$ cat config.mk
export PLATFORM = ihp-sg13g2
export DESIGN_NAME = sum_window
export DESIGN_NICKNAME = d
export VERILOG_FILES = /design/src/rtl/sum_window.sv
export SDC_FILE = /design/constraint.sdc
export NUM_CORES = 1
export LEC_CHECK = 0
export BUFFER_PORTS_ARGS = -buffer_cell sg13g2_buf_2
export CORE_AREA = 25 25 147 150
export DETAILED_ROUTE_END_ITERATION = 10
export DIE_AREA = 0 0 172 175
export PLACE_DENSITY = 0.83
export RECOVER_POWER = 100
export SLEW_MARGIN = 40
export SYNTH_ARGS = -nofsm -noshare
export SYNTH_HDL_FRONTEND = slang
export SYNTH_SLANG_ARGS = --single-unit
$ cat constraint.sdc
create_clock -name clk -period 1.72 [get_ports clk]
set_input_delay 0.172 -clock clk [delete_from_list [all_inputs] [get_ports clk]]
set_output_delay 0.172 -clock clk [all_outputs]
set_load 0.1 [all_outputs]
$ cat src/rtl/sum_window.sv
// Windowed reduction of upstream registered sums: total, max and zero count
// over N_SAMPLES samples, presented on a valid/ready result port.
module sum_window #(
    parameter int N_SAMPLES = 8,
    parameter int IN_W      = 10
) (
    input  logic                                  clk,
    input  logic                                  rst_n,
    input  logic                                  clr,
    input  logic                                  in_valid,
    input  logic [IN_W-1:0]                       in_sum,
    input  logic                                  in_zero,
    output logic                                  out_valid,
    input  logic                                  out_ready,
    output logic [IN_W+$clog2(N_SAMPLES)-1:0]     out_total,
    output logic [IN_W-1:0]                       out_max,
    output logic [$clog2(N_SAMPLES):0]            out_zeros,
    output logic [7:0]                            drop_cnt
);

    localparam int ACC_W = IN_W + $clog2(N_SAMPLES);
    localparam int CNT_W = $clog2(N_SAMPLES) + 1;

    typedef enum logic {
        ACCUM = 1'b0,
        HOLD  = 1'b1
    } state_t;

    state_t state, state_nx;

    logic [ACC_W-1:0] acc;
    logic [IN_W-1:0]  mx;
    logic [CNT_W-1:0] zeros;
    logic [CNT_W-1:0] cnt;

    logic [ACC_W-1:0] acc_nx;
    logic [IN_W-1:0]  mx_nx;
    logic [CNT_W-1:0] zeros_nx;
    logic             last;
    logic             take_first;

    assign acc_nx     = acc + ACC_W'(in_sum);
    assign mx_nx      = (in_sum > mx) ? in_sum : mx;
    assign zeros_nx   = zeros + CNT_W'(in_zero);
    assign last       = (cnt == CNT_W'(N_SAMPLES - 1));
    assign take_first = in_valid && out_ready;

    always_ff @(posedge clk or negedge rst_n) begin
        if (!rst_n) begin
            state <= ACCUM;
        end else begin
            state <= state_nx;
        end
    end

    always_comb begin
        state_nx = state;
        if (clr) begin
            state_nx = ACCUM;
        end else begin
            unique case (state)
                ACCUM: if (in_valid && last) state_nx = HOLD;
                HOLD:  if (out_ready)        state_nx = ACCUM;
                default: state_nx = ACCUM;
            endcase
        end
    end

    always_comb begin
        out_valid = (state == HOLD);
    end

    always_ff @(posedge clk or negedge rst_n) begin
        if (!rst_n) begin
            acc       <= '0;
            mx        <= '0;
            zeros     <= '0;
            cnt       <= '0;
            out_total <= '0;
            out_max   <= '0;
            out_zeros <= '0;
            drop_cnt  <= '0;
        end else if (clr) begin
            acc       <= '0;
            mx        <= '0;
            zeros     <= '0;
            cnt       <= '0;
            out_total <= '0;
            out_max   <= '0;
            out_zeros <= '0;
            drop_cnt  <= '0;
        end else begin
            unique case (state)
                ACCUM: begin
                    if (in_valid) begin
                        if (last) begin
                            out_total <= acc_nx;
                            out_max   <= mx_nx;
                            out_zeros <= zeros_nx;
                            acc       <= '0;
                            mx        <= '0;
                            zeros     <= '0;
                            cnt       <= '0;
                        end else begin
                            acc   <= acc_nx;
                            mx    <= mx_nx;
                            zeros <= zeros_nx;
                            cnt   <= cnt + 1'b1;
                        end
                    end
                end
                HOLD: begin
                    // A sample arriving with the handshake opens the next window
                    if (take_first) begin
                        acc   <= ACC_W'(in_sum);
                        mx    <= in_sum;
                        zeros <= CNT_W'(in_zero);
                        cnt   <= CNT_W'(1);
                    end else if (in_valid && !out_ready) begin
                        if (drop_cnt != 8'hFF) drop_cnt <= drop_cnt + 1'b1;
                    end
                end
                default: ;
            endcase
        end
    end

endmodule

$ cat ihp-sg13g2_excerpts/config.mk
# Excerpt of ihp-sg13g2/config.mk
# A value set with ?= is a default, which the design's own settings replace.
export DONT_USE_CELLS += \
sg13g2_lgcp_1 \
sg13g2_sighold \
sg13g2_slgcp_1 \
sg13g2_dfrbp_2
export IO_PLACER_V ?= Metal2
export IO_PLACER_H ?= Metal3
export MIN_ROUTING_LAYER    ?= Metal2
export MAX_ROUTING_LAYER    ?= Metal5
$ cat ihp-sg13g2_excerpts/tech.lef
# Excerpt of ihp-sg13g2/lef/sg13g2_tech.lef
LAYER Metal1
  TYPE ROUTING ;
  DIRECTION HORIZONTAL ;
  PITCH 0.42 ;
  WIDTH 0.16 ;
END Metal1
LAYER Metal2
  TYPE ROUTING ;
  DIRECTION VERTICAL ;
  PITCH 0.48 ;
  WIDTH 0.20 ;
END Metal2
LAYER Metal3
  TYPE ROUTING ;
  DIRECTION HORIZONTAL ;
  PITCH 0.42 ;
  WIDTH 0.20 ;
END Metal3
LAYER Metal4
  TYPE ROUTING ;
  DIRECTION VERTICAL ;
  PITCH 0.48 ;
  WIDTH 0.20 ;
END Metal4
LAYER Metal5
  TYPE ROUTING ;
  DIRECTION HORIZONTAL ;
  PITCH 0.42 ;
  WIDTH 0.20 ;
END Metal5
# Excerpt of ihp-sg13g2/lef/sg13g2_stdcell.lef
SITE CoreSite
  CLASS CORE ;
  SIZE 0.48 BY 3.78 ;
END CoreSite
$ cat ihp-sg13g2_excerpts/setRC.tcl
# Excerpt of ihp-sg13g2/setRC.tcl
# kohm/um and pF/um, for estimates until the routed wires are extracted.
set_layer_rc -layer Metal2 -resistance 2.53519E-03 -capacitance 1.69121E-04
set_layer_rc -layer Metal3 -resistance 1.54329E-03 -capacitance 1.82832E-04
set_layer_rc -layer Metal4 -resistance 6.31424E-04 -capacitance 1.66454E-04
set_layer_rc -layer Metal5 -resistance 6.84051E-04 -capacitance 8.57431E-05
set_wire_rc -signal -resistance 2.07259E-03 -capacitance 1.73072E-04
set_wire_rc -clock -resistance 2.48603E-03 -capacitance 1.44812E-04
$ cat ihp-sg13g2_excerpts/cells.lib
/* Excerpt of the cell library that the flow read, with its values unchanged. Cells: for some kinds
   of gate, the type with the most instances after synthesis. Some cells of the worst setup path
   after synthesis are included. Delay tables are given for some arcs of that path, cut to the rows
   and columns near its slews and loads. Where several tables fit an arc's edges, the slowest sets
   its delay; tables that set no delay on this path are left out. The other tables are samples, cut
   to their first index points. Other cells, attributes and tables are omitted. */
/* ihp-sg13g2/lib/sg13g2_stdcell_typ_1p20V_25C.lib */
library (sg13g2_stdcell_typ_1p20V_25C) {
  delay_model : table_lookup;
  capacitive_load_unit (1,pf);
  leakage_power_unit : "1pW";
  time_unit : "1ns";
  voltage_unit : "1V";
  input_threshold_pct_fall : 50;
  input_threshold_pct_rise : 50;
  nom_temperature : 25;
  nom_voltage : 1.2;
  output_threshold_pct_fall : 50;
  output_threshold_pct_rise : 50;
  slew_lower_threshold_pct_fall : 20;
  slew_lower_threshold_pct_rise : 20;
  slew_upper_threshold_pct_fall : 80;
  slew_upper_threshold_pct_rise : 80;
  operating_conditions (sg13g2_stdcell_typ_1p20V_25C) {
    process : 1;
    temperature : 25;
    voltage : 1.2;
  }
  power_lut_template (POWER_7x7ds1) {
    variable_1 : input_transition_time;
    variable_2 : total_output_net_capacitance;
  }
  lu_table_template (TIMING_DELAY_7x7ds1) {
    variable_1 : input_net_transition;
    variable_2 : total_output_net_capacitance;
  }
  power_lut_template (passive_POWER_7x1ds1) {
    variable_1 : input_transition_time;
  }
  cell (sg13g2_a21oi_1) {
    area : 9.072;
    cell_leakage_power : 114.477;
    pin (Y) {
      direction : "output";
      function : "!((A1*A2)+B1)";
      max_capacitance : 0.3;
    }
    pin (A1) {
      direction : "input";
      capacitance : 0.00301392;
    }
    pin (A2) {
      direction : "input";
      capacitance : 0.00304949;
    }
    pin (B1) {
      direction : "input";
      capacitance : 0.00287829;
    }
  }
  cell (sg13g2_a221oi_1) {
    area : 14.5152;
    pin (Y) {
      direction : "output";
      function : "!((A1*A2)+(B1*B2)+C1)";
      max_capacitance : 0.3;
      timing () {
        related_pin : "B2";
        timing_sense : negative_unate;
        timing_type : combinational;
        when : "(A1 * !A2 * B1 * !C1)";
        cell_rise (TIMING_DELAY_7x7ds1) {
          index_1 ("0.0186, 0.0966");
          index_2 ("0.001, 0.0234");
          values ( \
            "0.107336, 0.3069", \
            "0.136267, 0.33759" \
          );
        }
      }
    }
    pin (A1) {
      direction : "input";
      capacitance : 0.00296655;
    }
    pin (A2) {
      direction : "input";
      capacitance : 0.00300247;
    }
    pin (B1) {
      direction : "input";
      capacitance : 0.00292453;
    }
    pin (B2) {
      direction : "input";
      capacitance : 0.00302059;
    }
    pin (C1) {
      direction : "input";
      capacitance : 0.0028559;
    }
  }
  cell (sg13g2_buf_4) {
    area : 14.5152;
    pin (X) {
      direction : "output";
      function : "A";
      max_capacitance : 1.2;
      timing () {
        related_pin : "A";
        timing_sense : positive_unate;
        timing_type : combinational;
        cell_fall (TIMING_DELAY_7x7ds1) {
          index_1 ("0.0186, 0.0966");
          index_2 ("0.001, 0.0936");
          values ( \
            "0.0624446, 0.126646", \
            "0.0998451, 0.165055" \
          );
        }
      }
    }
    pin (A) {
      direction : "input";
      capacitance : 0.00370215;
    }
  }
  cell (sg13g2_dfrbpq_1) {
    area : 48.9888;
    cell_leakage_power : 510.516;
    pin (Q) {
      direction : "output";
      function : "IQ";
      max_capacitance : 0.3;
    }
    pin (CLK) {
      direction : "input";
      capacitance : 0.00276968;
      internal_power () {
        rise_power (passive_POWER_7x1ds1) {
          index_1 ("0.0186, 0.0966");
          values ( \
            "0.0110468, 0.0106605" \
          );
        }
      }
    }
    pin (D) {
      direction : "input";
      capacitance : 0.00141962;
    }
    pin (RESET_B) {
      direction : "input";
      capacitance : 0.00508666;
    }
    ff (IQ,IQN) {
      clear : "RESET_B'";
      clocked_on : "CLK";
      next_state : "D";
    }
  }
  cell (sg13g2_nand2_1) {
    area : 7.2576;
    cell_leakage_power : 81.2456;
    pin (Y) {
      direction : "output";
      function : "!(A*B)";
      max_capacitance : 0.3;
    }
    pin (A) {
      direction : "input";
      capacitance : 0.00288593;
    }
    pin (B) {
      direction : "input";
      capacitance : 0.00297812;
    }
  }
  cell (sg13g2_nand3_1) {
    area : 9.072;
    pin (Y) {
      direction : "output";
      function : "!(A*B*C)";
      max_capacitance : 0.3;
      timing () {
        related_pin : "C";
        timing_sense : negative_unate;
        timing_type : combinational;
        cell_fall (TIMING_DELAY_7x7ds1) {
          index_1 ("0.0186, 0.0966");
          index_2 ("0.001, 0.0234");
          values ( \
            "0.0571511, 0.192513", \
            "0.0828929, 0.223763" \
          );
        }
      }
    }
    pin (A) {
      direction : "input";
      capacitance : 0.00287977;
    }
    pin (B) {
      direction : "input";
      capacitance : 0.00300949;
    }
    pin (C) {
      direction : "input";
      capacitance : 0.00297917;
    }
  }
  cell (sg13g2_nor2_1) {
    area : 7.2576;
    cell_leakage_power : 82.9235;
    pin (Y) {
      direction : "output";
      function : "!(A+B)";
      max_capacitance : 0.3;
      internal_power () {
        related_pin : "B";
        rise_power (POWER_7x7ds1) {
          index_1 ("0.0186, 0.0966");
          index_2 ("0.001, 0.0234, 0.039");
          values ( \
            "0.00214703, 0.00254861, 0.00255102", \
            "0.00206685, 0.00230515, 0.00233929" \
          );
        }
      }
    }
    pin (A) {
      direction : "input";
      capacitance : 0.00304068;
    }
    pin (B) {
      direction : "input";
      capacitance : 0.00291906;
    }
  }
  cell (sg13g2_o21ai_1) {
    area : 9.072;
    cell_leakage_power : 126.64;
    pin (Y) {
      direction : "output";
      function : "!((A1+A2)*B1)";
      max_capacitance : 0.3;
    }
    pin (A1) {
      direction : "input";
      capacitance : 0.00337155;
    }
    pin (A2) {
      direction : "input";
      capacitance : 0.0033406;
    }
    pin (B1) {
      direction : "input";
      capacitance : 0.00320963;
    }
  }
  cell (sg13g2_or3_2) {
    area : 14.5152;
    pin (X) {
      direction : "output";
      function : "(A+B+C)";
      max_capacitance : 0.6;
      timing () {
        related_pin : "A";
        timing_sense : positive_unate;
        timing_type : combinational;
        cell_rise (TIMING_DELAY_7x7ds1) {
          index_1 ("0.0186, 0.0966, 0.174, 0.3294");
          index_2 ("0.001, 0.0468");
          values ( \
            "0.0744687, 0.148126", \
            "0.118245, 0.192609", \
            "0.149609, 0.226001", \
            "0.195964, 0.276977" \
          );
        }
      }
    }
    pin (A) {
      direction : "input";
      capacitance : 0.00258569;
    }
    pin (B) {
      direction : "input";
      capacitance : 0.00252154;
    }
    pin (C) {
      direction : "input";
      capacitance : 0.00239671;
    }
  }
  cell (sg13g2_xnor2_1) {
    area : 14.5152;
    pin (Y) {
      direction : "output";
      function : "!(A^B)";
      max_capacitance : 0.3;
      timing () {
        related_pin : "B";
        timing_sense : positive_unate;
        timing_type : combinational;
        when : "A";
        cell_rise (TIMING_DELAY_7x7ds1) {
          index_1 ("0.0966, 0.174, 0.3294");
          index_2 ("0.001, 0.0234");
          values ( \
            "0.100331, 0.168662", \
            "0.121679, 0.190904", \
            "0.151833, 0.223555" \
          );
        }
      }
    }
    pin (A) {
      direction : "input";
      capacitance : 0.00562179;
    }
    pin (B) {
      direction : "input";
      capacitance : 0.00508831;
    }
  }
}
# Word-level counts from Yosys, hierarchy flattened
# Cells that the tools add are included.
# totals
reg_bits,67
in_bits,16
wordCells,75
# op_classes
n_addsub,4
n_lt_le_gt_ge,1
eq_ne,6
muxes,42
bitwise_logic,1
reduce_logical,12
# ops
operator,n
two-way mux 13 bit,8
two-way mux 10 bit,9
two-way mux 4 bit,12
two-way mux 8 bit,5
one-hot mux 13 bit (2 select lines),1
one-hot mux 10 bit (2 select lines),1
one-hot mux 4 bit (2 select lines),2
adder 13 x 10 -> 13 bit,1
greater-than comparator 10 bit,1
nonzero test 2 bit,5
adder 8 x 1 -> 8 bit (second input constant),1
!= test 8 bit (second input constant),1
adder 4 x 1 -> 4 bit,1
adder 4 x 1 -> 4 bit (second input constant),1
== test 4 x 3 -> 1 bit (second input constant),1
!= test 2 bit (second input constant),2
AND reduction 4 bit,1
logical AND 1 bit,3
two-way mux 1 bit,3
!= test 3 x 2 -> 1 bit (second input constant),1
!= test 3 bit (second input constant),1
AND reduction 3 bit,1
one-hot mux 1 bit (2 select lines),1
AND reduction 2 bit,1
other kinds (2),2

# Depth between registers and ports, before layout
# logic_depth
ltp_word,6
mapped_depth,12
ltp_nobuf,9

# Worst setup path before layout
# Ideal clock, no wire load.
# synth_timing
path_kind,register to register
startpoint,register acc[0]
endpoint,register out_total[12]
setup_ns,0.128
t_arrival_ns,1.617
required_ns,1.592
path_slack_ns,-0.025
path_stages_with_launch,12
n_path_buf,2
synth_period_minus_slack_ns,1.745
path_cell_list,dfrbpq_1 buf_8 nand3_1 a21o_1 buf_4 a221oi_1 or3_2 a221oi_1 or4_1 a221oi_1 xnor2_1 a21oi_1
# synth_via
elab_chain_len,5
# synth_rtl
element,line_no,source
start: declaration,31,logic [ACC_W-1:0] acc;
start signal: assignment,105,acc <= acc_nx;
start signal: assignment,115,acc <= ACC_W'(in_sum);
adder 13 x 10 -> 13 bit,42,assign acc_nx = acc + ACC_W'(in_sum);
two-way mux 13 bit,96,if (last) begin
two-way mux 13 bit,95,if (in_valid) begin
two-way mux 13 bit,93,unique case (state)
two-way mux 13 bit,83,end else if (clr) begin
end signal: assignment,97,out_total <= acc_nx;
end: declaration,15,"output logic [IN_W+$clog2(N_SAMPLES)-1:0] out_total,"
# Every way passes these cells. The select of a mux whose other input is x is not followed.
# A chain may end at the register's enable or synchronous reset.

# Worst setup path in the final report
# layout_timing
startpoint,register acc[2]
endpoint,register acc[9]
# layout_via
elab_chain_len,5
# layout_rtl
element,line_no
adder 13 x 10 -> 13 bit,42
two-way mux 13 bit,96
two-way mux 13 bit,95
one-hot mux 13 bit (2 select lines),93
two-way mux 13 bit,83
# Every way passes these cells. The select of a mux whose other input is x is not followed.

# Cells and area after synthesis, for the excerpt's cell types
# synth_cell_usage
cell_type,n,area_um2
nor2_1,75,544.3
dfrbpq_1,67,3282.2
o21ai_1,48,435.5
nand2_1,44,319.3
a21oi_1,31,281.2
xnor2_1,20,290.3
nand3_1,16,145.2
a221oi_1,10,145.2
buf_4,3,43.5
or3_2,1,14.5
other types (21),175,1779.5
total,490,7280.8

# Worst setup path after synthesis, arc by arc
# Ideal clock, no wire load.
# synth_launch
path_kind,register to register
launch_clk_at_ns,0.0000
# synth_arcs
cell_type,pins,edge_in_out,input_slew_ns,fanout,load_cap_pF,cell_delay_ns,out_arrival_ns
dfrbpq_1,CLK to Q,rise to rise,0.0000,1,0.0087,0.1698,0.1698
buf_8,A to X,rise to rise,0.0467,6,0.0208,0.0773,0.2471
nand3_1,C to Y,rise to fall,0.0252,2,0.0057,0.0878,0.3349
a21o_1,A2 to X,fall to fall,0.0758,1,0.0036,0.1308,0.4657
buf_4,A to X,fall to fall,0.0296,6,0.0206,0.0813,0.5471
a221oi_1,A1 to Y,fall to rise,0.0310,2,0.0051,0.1483,0.6953
or3_2,A to X,rise to rise,0.1345,3,0.0112,0.1504,0.8457
a221oi_1,A1 to Y,rise to fall,0.0416,4,0.0096,0.1008,0.9465
or4_1,C to X,fall to fall,0.1033,2,0.0055,0.2113,1.1578
a221oi_1,B2 to Y,fall to rise,0.0503,4,0.0148,0.2425,1.4002
xnor2_1,B to Y,rise to rise,0.2516,1,0.0031,0.1433,1.5436
a21oi_1,A2 to Y,rise to fall,0.0938,1,0.0014,0.0735,1.6170
# synth_path_end
t_arrival_ns,1.6170
required_ns,1.5915
path_slack_ns,-0.0255

==> flow_metrics.tcl <==
set metrics [dict create \
    viasPerCell 6.22 \
    grtUsageTotal_pct 6.88 \
    ys_top_cells_by_area "dfrbpq_1 (45%), nor2_1 (7.5%), o21ai_1 (6.0%)" \
    powerDensity_mw_per_mm2 453 \
    fin_crit_ns 1.75 \
    ir_worst_vdd_mv 7.03 \
    initial_utilization_pct 49.6 \
    status "complete, but fails checks" \
    p_leak_nw 427 \
    root_buffer "buf_4" \
    worstSetupPathType "reg2reg" \
    final_hold_viol_count 0 \
    violations "fanout limit, setup timing" \
    tap_cells 0 \
    die_y_microns 175 \
    design_power_total_mw 3.82 \
    htreeDepth 4 \
    clk_pin_slew_ns 0.03 \
    cts_buffers 17 \
    syn_inst 490 \
    core_area_sq_mm 0.0147 \
    syn_area_sq_mm 0.00728 \
    crit_path_max_fanout 5 \
    end_kind "flip-flop" \
    yosysTopAreaCell "dfrbpq_1" \
    holdCritStartpoint "in_zero" \
    fmaxAchievable_ghz 0.573 \
    ys_warn_count 1 \
    first_pass_iters 4 \
    synth_cell_types 31 \
    setup_viol 2 \
    cpMaxStageDelayCell "or4_2" \
    drv_fanout 1 \
    antenna_left 0 \
    critical_path_required_ns 1.91 \
    rsz0062_at_grt "true" \
    seq_area_frac_synth_pct 45.1 \
    area_delta_synth_final_pct 15.6 \
    overflow 0 \
    skew_ns 0.0101 \
    grt_max_degree 17 \
    nets 615 \
    reg2reg_to "acc[9]" \
    worst_path_largest_cell_delay_ns 0.29 \
    port_buffers 51 \
    wire_per_inst_microns 24.4 \
    synth_common_cells "nor2_1 (75), dfrbpq_1 (67), o21ai_1 (48), nand2_1 (44), a21oi_1 (31)" \
    timing.final.max_slew_violations 0 \
    drt_iter0_markers 241 \
    cts_sinks 67 \
    syn_avg_cell_area_sq_um 14.9 \
    die_w_microns 172 \
    worstSkewPairLatency_ns 0.34 \
    hold_depth 3 \
    synth.top_cell.area_share_pct 45.1 \
    antenna_found_initial 0 \
    die-area_sq_mm 0.0301 \
    tightest_slew_ns 0.432 \
    routed_wl_microns 14900 \
    grt_first_pass_wirelength_microns 24200 \
    min_to "zeros[1]" \
    worstPathCellList "o21ai_1 -> a21o_1 -> a221oi_1 -> or4_2 -> a221oi_1 -> or3_1 -> a21oi_2 -> mux2_1 -> a221oi_1" \
    hpwlAfterDp_microns 11500 \
    hp-class "in2reg" \
    layout-drive-gt1-share_pct 8.03 \
    rows 32 \
    post-route-period-util_pct 102 \
    n_antenna_cell 0 \
    r2r_start "acc[2]" \
    synth.most_common_cell "nor2_1" \
    relSlewSlack_pct 82.8 \
    layoutNonFillerInstCount 610 \
    setup_tns_ns -0.0267 \
    timing.final.ws_setup_ns -0.0258 \
    critPathMostFrequentCell "a221oi_1" \
    grt_pass1_vias 3801 \
    cts_buffer_depth 2 \
    r2r_slack_ns -0.03 \
    cts_tree "done" \
    synth_flop_cell "dfrbpq_1" \
    gp_congestion 0.485 \
    ys_seq_elements 67 \
    fillers 838 \
    hold_ws_ns 0.0428 \
    cp-start-kind "flip-flop" \
    cap_violations 0 \
    worstPathArrival_ns 1.94 \
    ioPinCount 52 \
    vias 3792 \
    worst_r2r_path_depth 9 \
    drc 0 \
    dp_cells 572 \
    synth_nets 506 \
]
worst max path at each step:
stage,startpoint,endpoint,slack (ns),cells past startpoint
2_1_floorplan,acc[0],out_total[12],-0.007,11
3_3_place_gp,in_sum[0],acc[12],0.005,11
3_5_place_dp,in_sum[2],acc[10],-0.14,10
4_1_cts,acc[2],acc[9],-0.02,9
5_1_grt,acc[0],acc[12],-0.16,10
6_report,acc[2],acc[9],-0.03,9
stage by stage:
step | util, % | setup WS, ns | instance area [sq um]
2_1_floorplan | - | -0.00713 | 7280
3_3_place_gp | 54.2 | 0.00549 | 7960
3_5_place_dp | 54.2 | -0.138 | 7960
4_1_cts | 57.7 | -0.0159 | 8480
5_1_grt | 57.3 | -0.164 | 8420
6_report | 57.3 | -0.0258 | 8420
cell families after synthesis:
logic type	after synthesis	synth area share, %
AOI/OAI and AO/OA	106	14.5
xor gates and xnor gates	31	6.18
buffers and inverters	60	6.30
DFF	67	45.1
muxes	13	3.24
and+or+nand+nor	213	24.7
critical path: cells and delay by family, from the launching register on:
kind               cells  cell delay (ns)
AOI/OAI and AO/OA      6             0.80
and+or+nand+nor        2             0.46
muxes                  1             0.14
DFF                    1             0.20
cell type report:
class | instances | area [sq um] | share of cell area (%)
timing repair buffer | 129 | 996 | 11.8
clock buffer | 17 | 392 | 4.66
inverter | 21 | 114 | 1.36
sequential | 67 | 3290 | 39.1
clock inverter | 13 | 70.8 | 0.841
multi-input combinational | 363 | 3560 | 42.2
flip-flops by register name (all words and copies together), names as in the netlist:
signal,flops
zeros,4
mx,10
drop_cnt,8
cnt,4
out_total,13
acc,13
out_max,10
out_zeros,4
out_valid,1
report_power, final:
| part | internal, mW | total, mW | switching [mW] |
|---|---|---|---|
| sequential | 2.18 | 2.22 | 0.0414 |
| combinational | 0.172 | 0.407 | 0.235 |
| clock | 0.724 | 1.19 | 0.469 |
placed cells by master (no fill, tap or decap), types with 4 or more instances in the layout:
cell,Yosys,final
a21o_1,6,6
a21oi_1,31,28
a221oi_1,10,10
a22oi_1,11,11
and2_1,10,10
buf_1,30,106
buf_2,4,20
buf_8,2,16
dfrbpq_1,67,63
dfrbpq_2,0,4
inv_1,21,34
mux2_1,13,13
nand2_1,44,44
nand2b_1,13,13
nand3_1,16,16
nor2_1,75,75
nor2b_1,9,9
nor3_1,23,23
o21ai_1,48,48
or3_1,4,4
or4_1,4,4
xnor2_1,20,20
xor2_1,11,11
layer usage:
metal	global-route usage, %	vias to the layer above	wire [microns]
Metal1	-	1944	-
Metal2	17.8	1727	7980
Metal3	10.4	119	6380
Metal4	0.0293	2	525
Metal5	0	-	4
repair_timing:
item	CTS	global route
pin swaps	13	22
setup buffers	5	3
gates resized for setup	5	6
hold buffers	1	0
hold endpoints to repair	2	0
setup endpoints to repair	7	11
(Power assumes the default switching activity.)
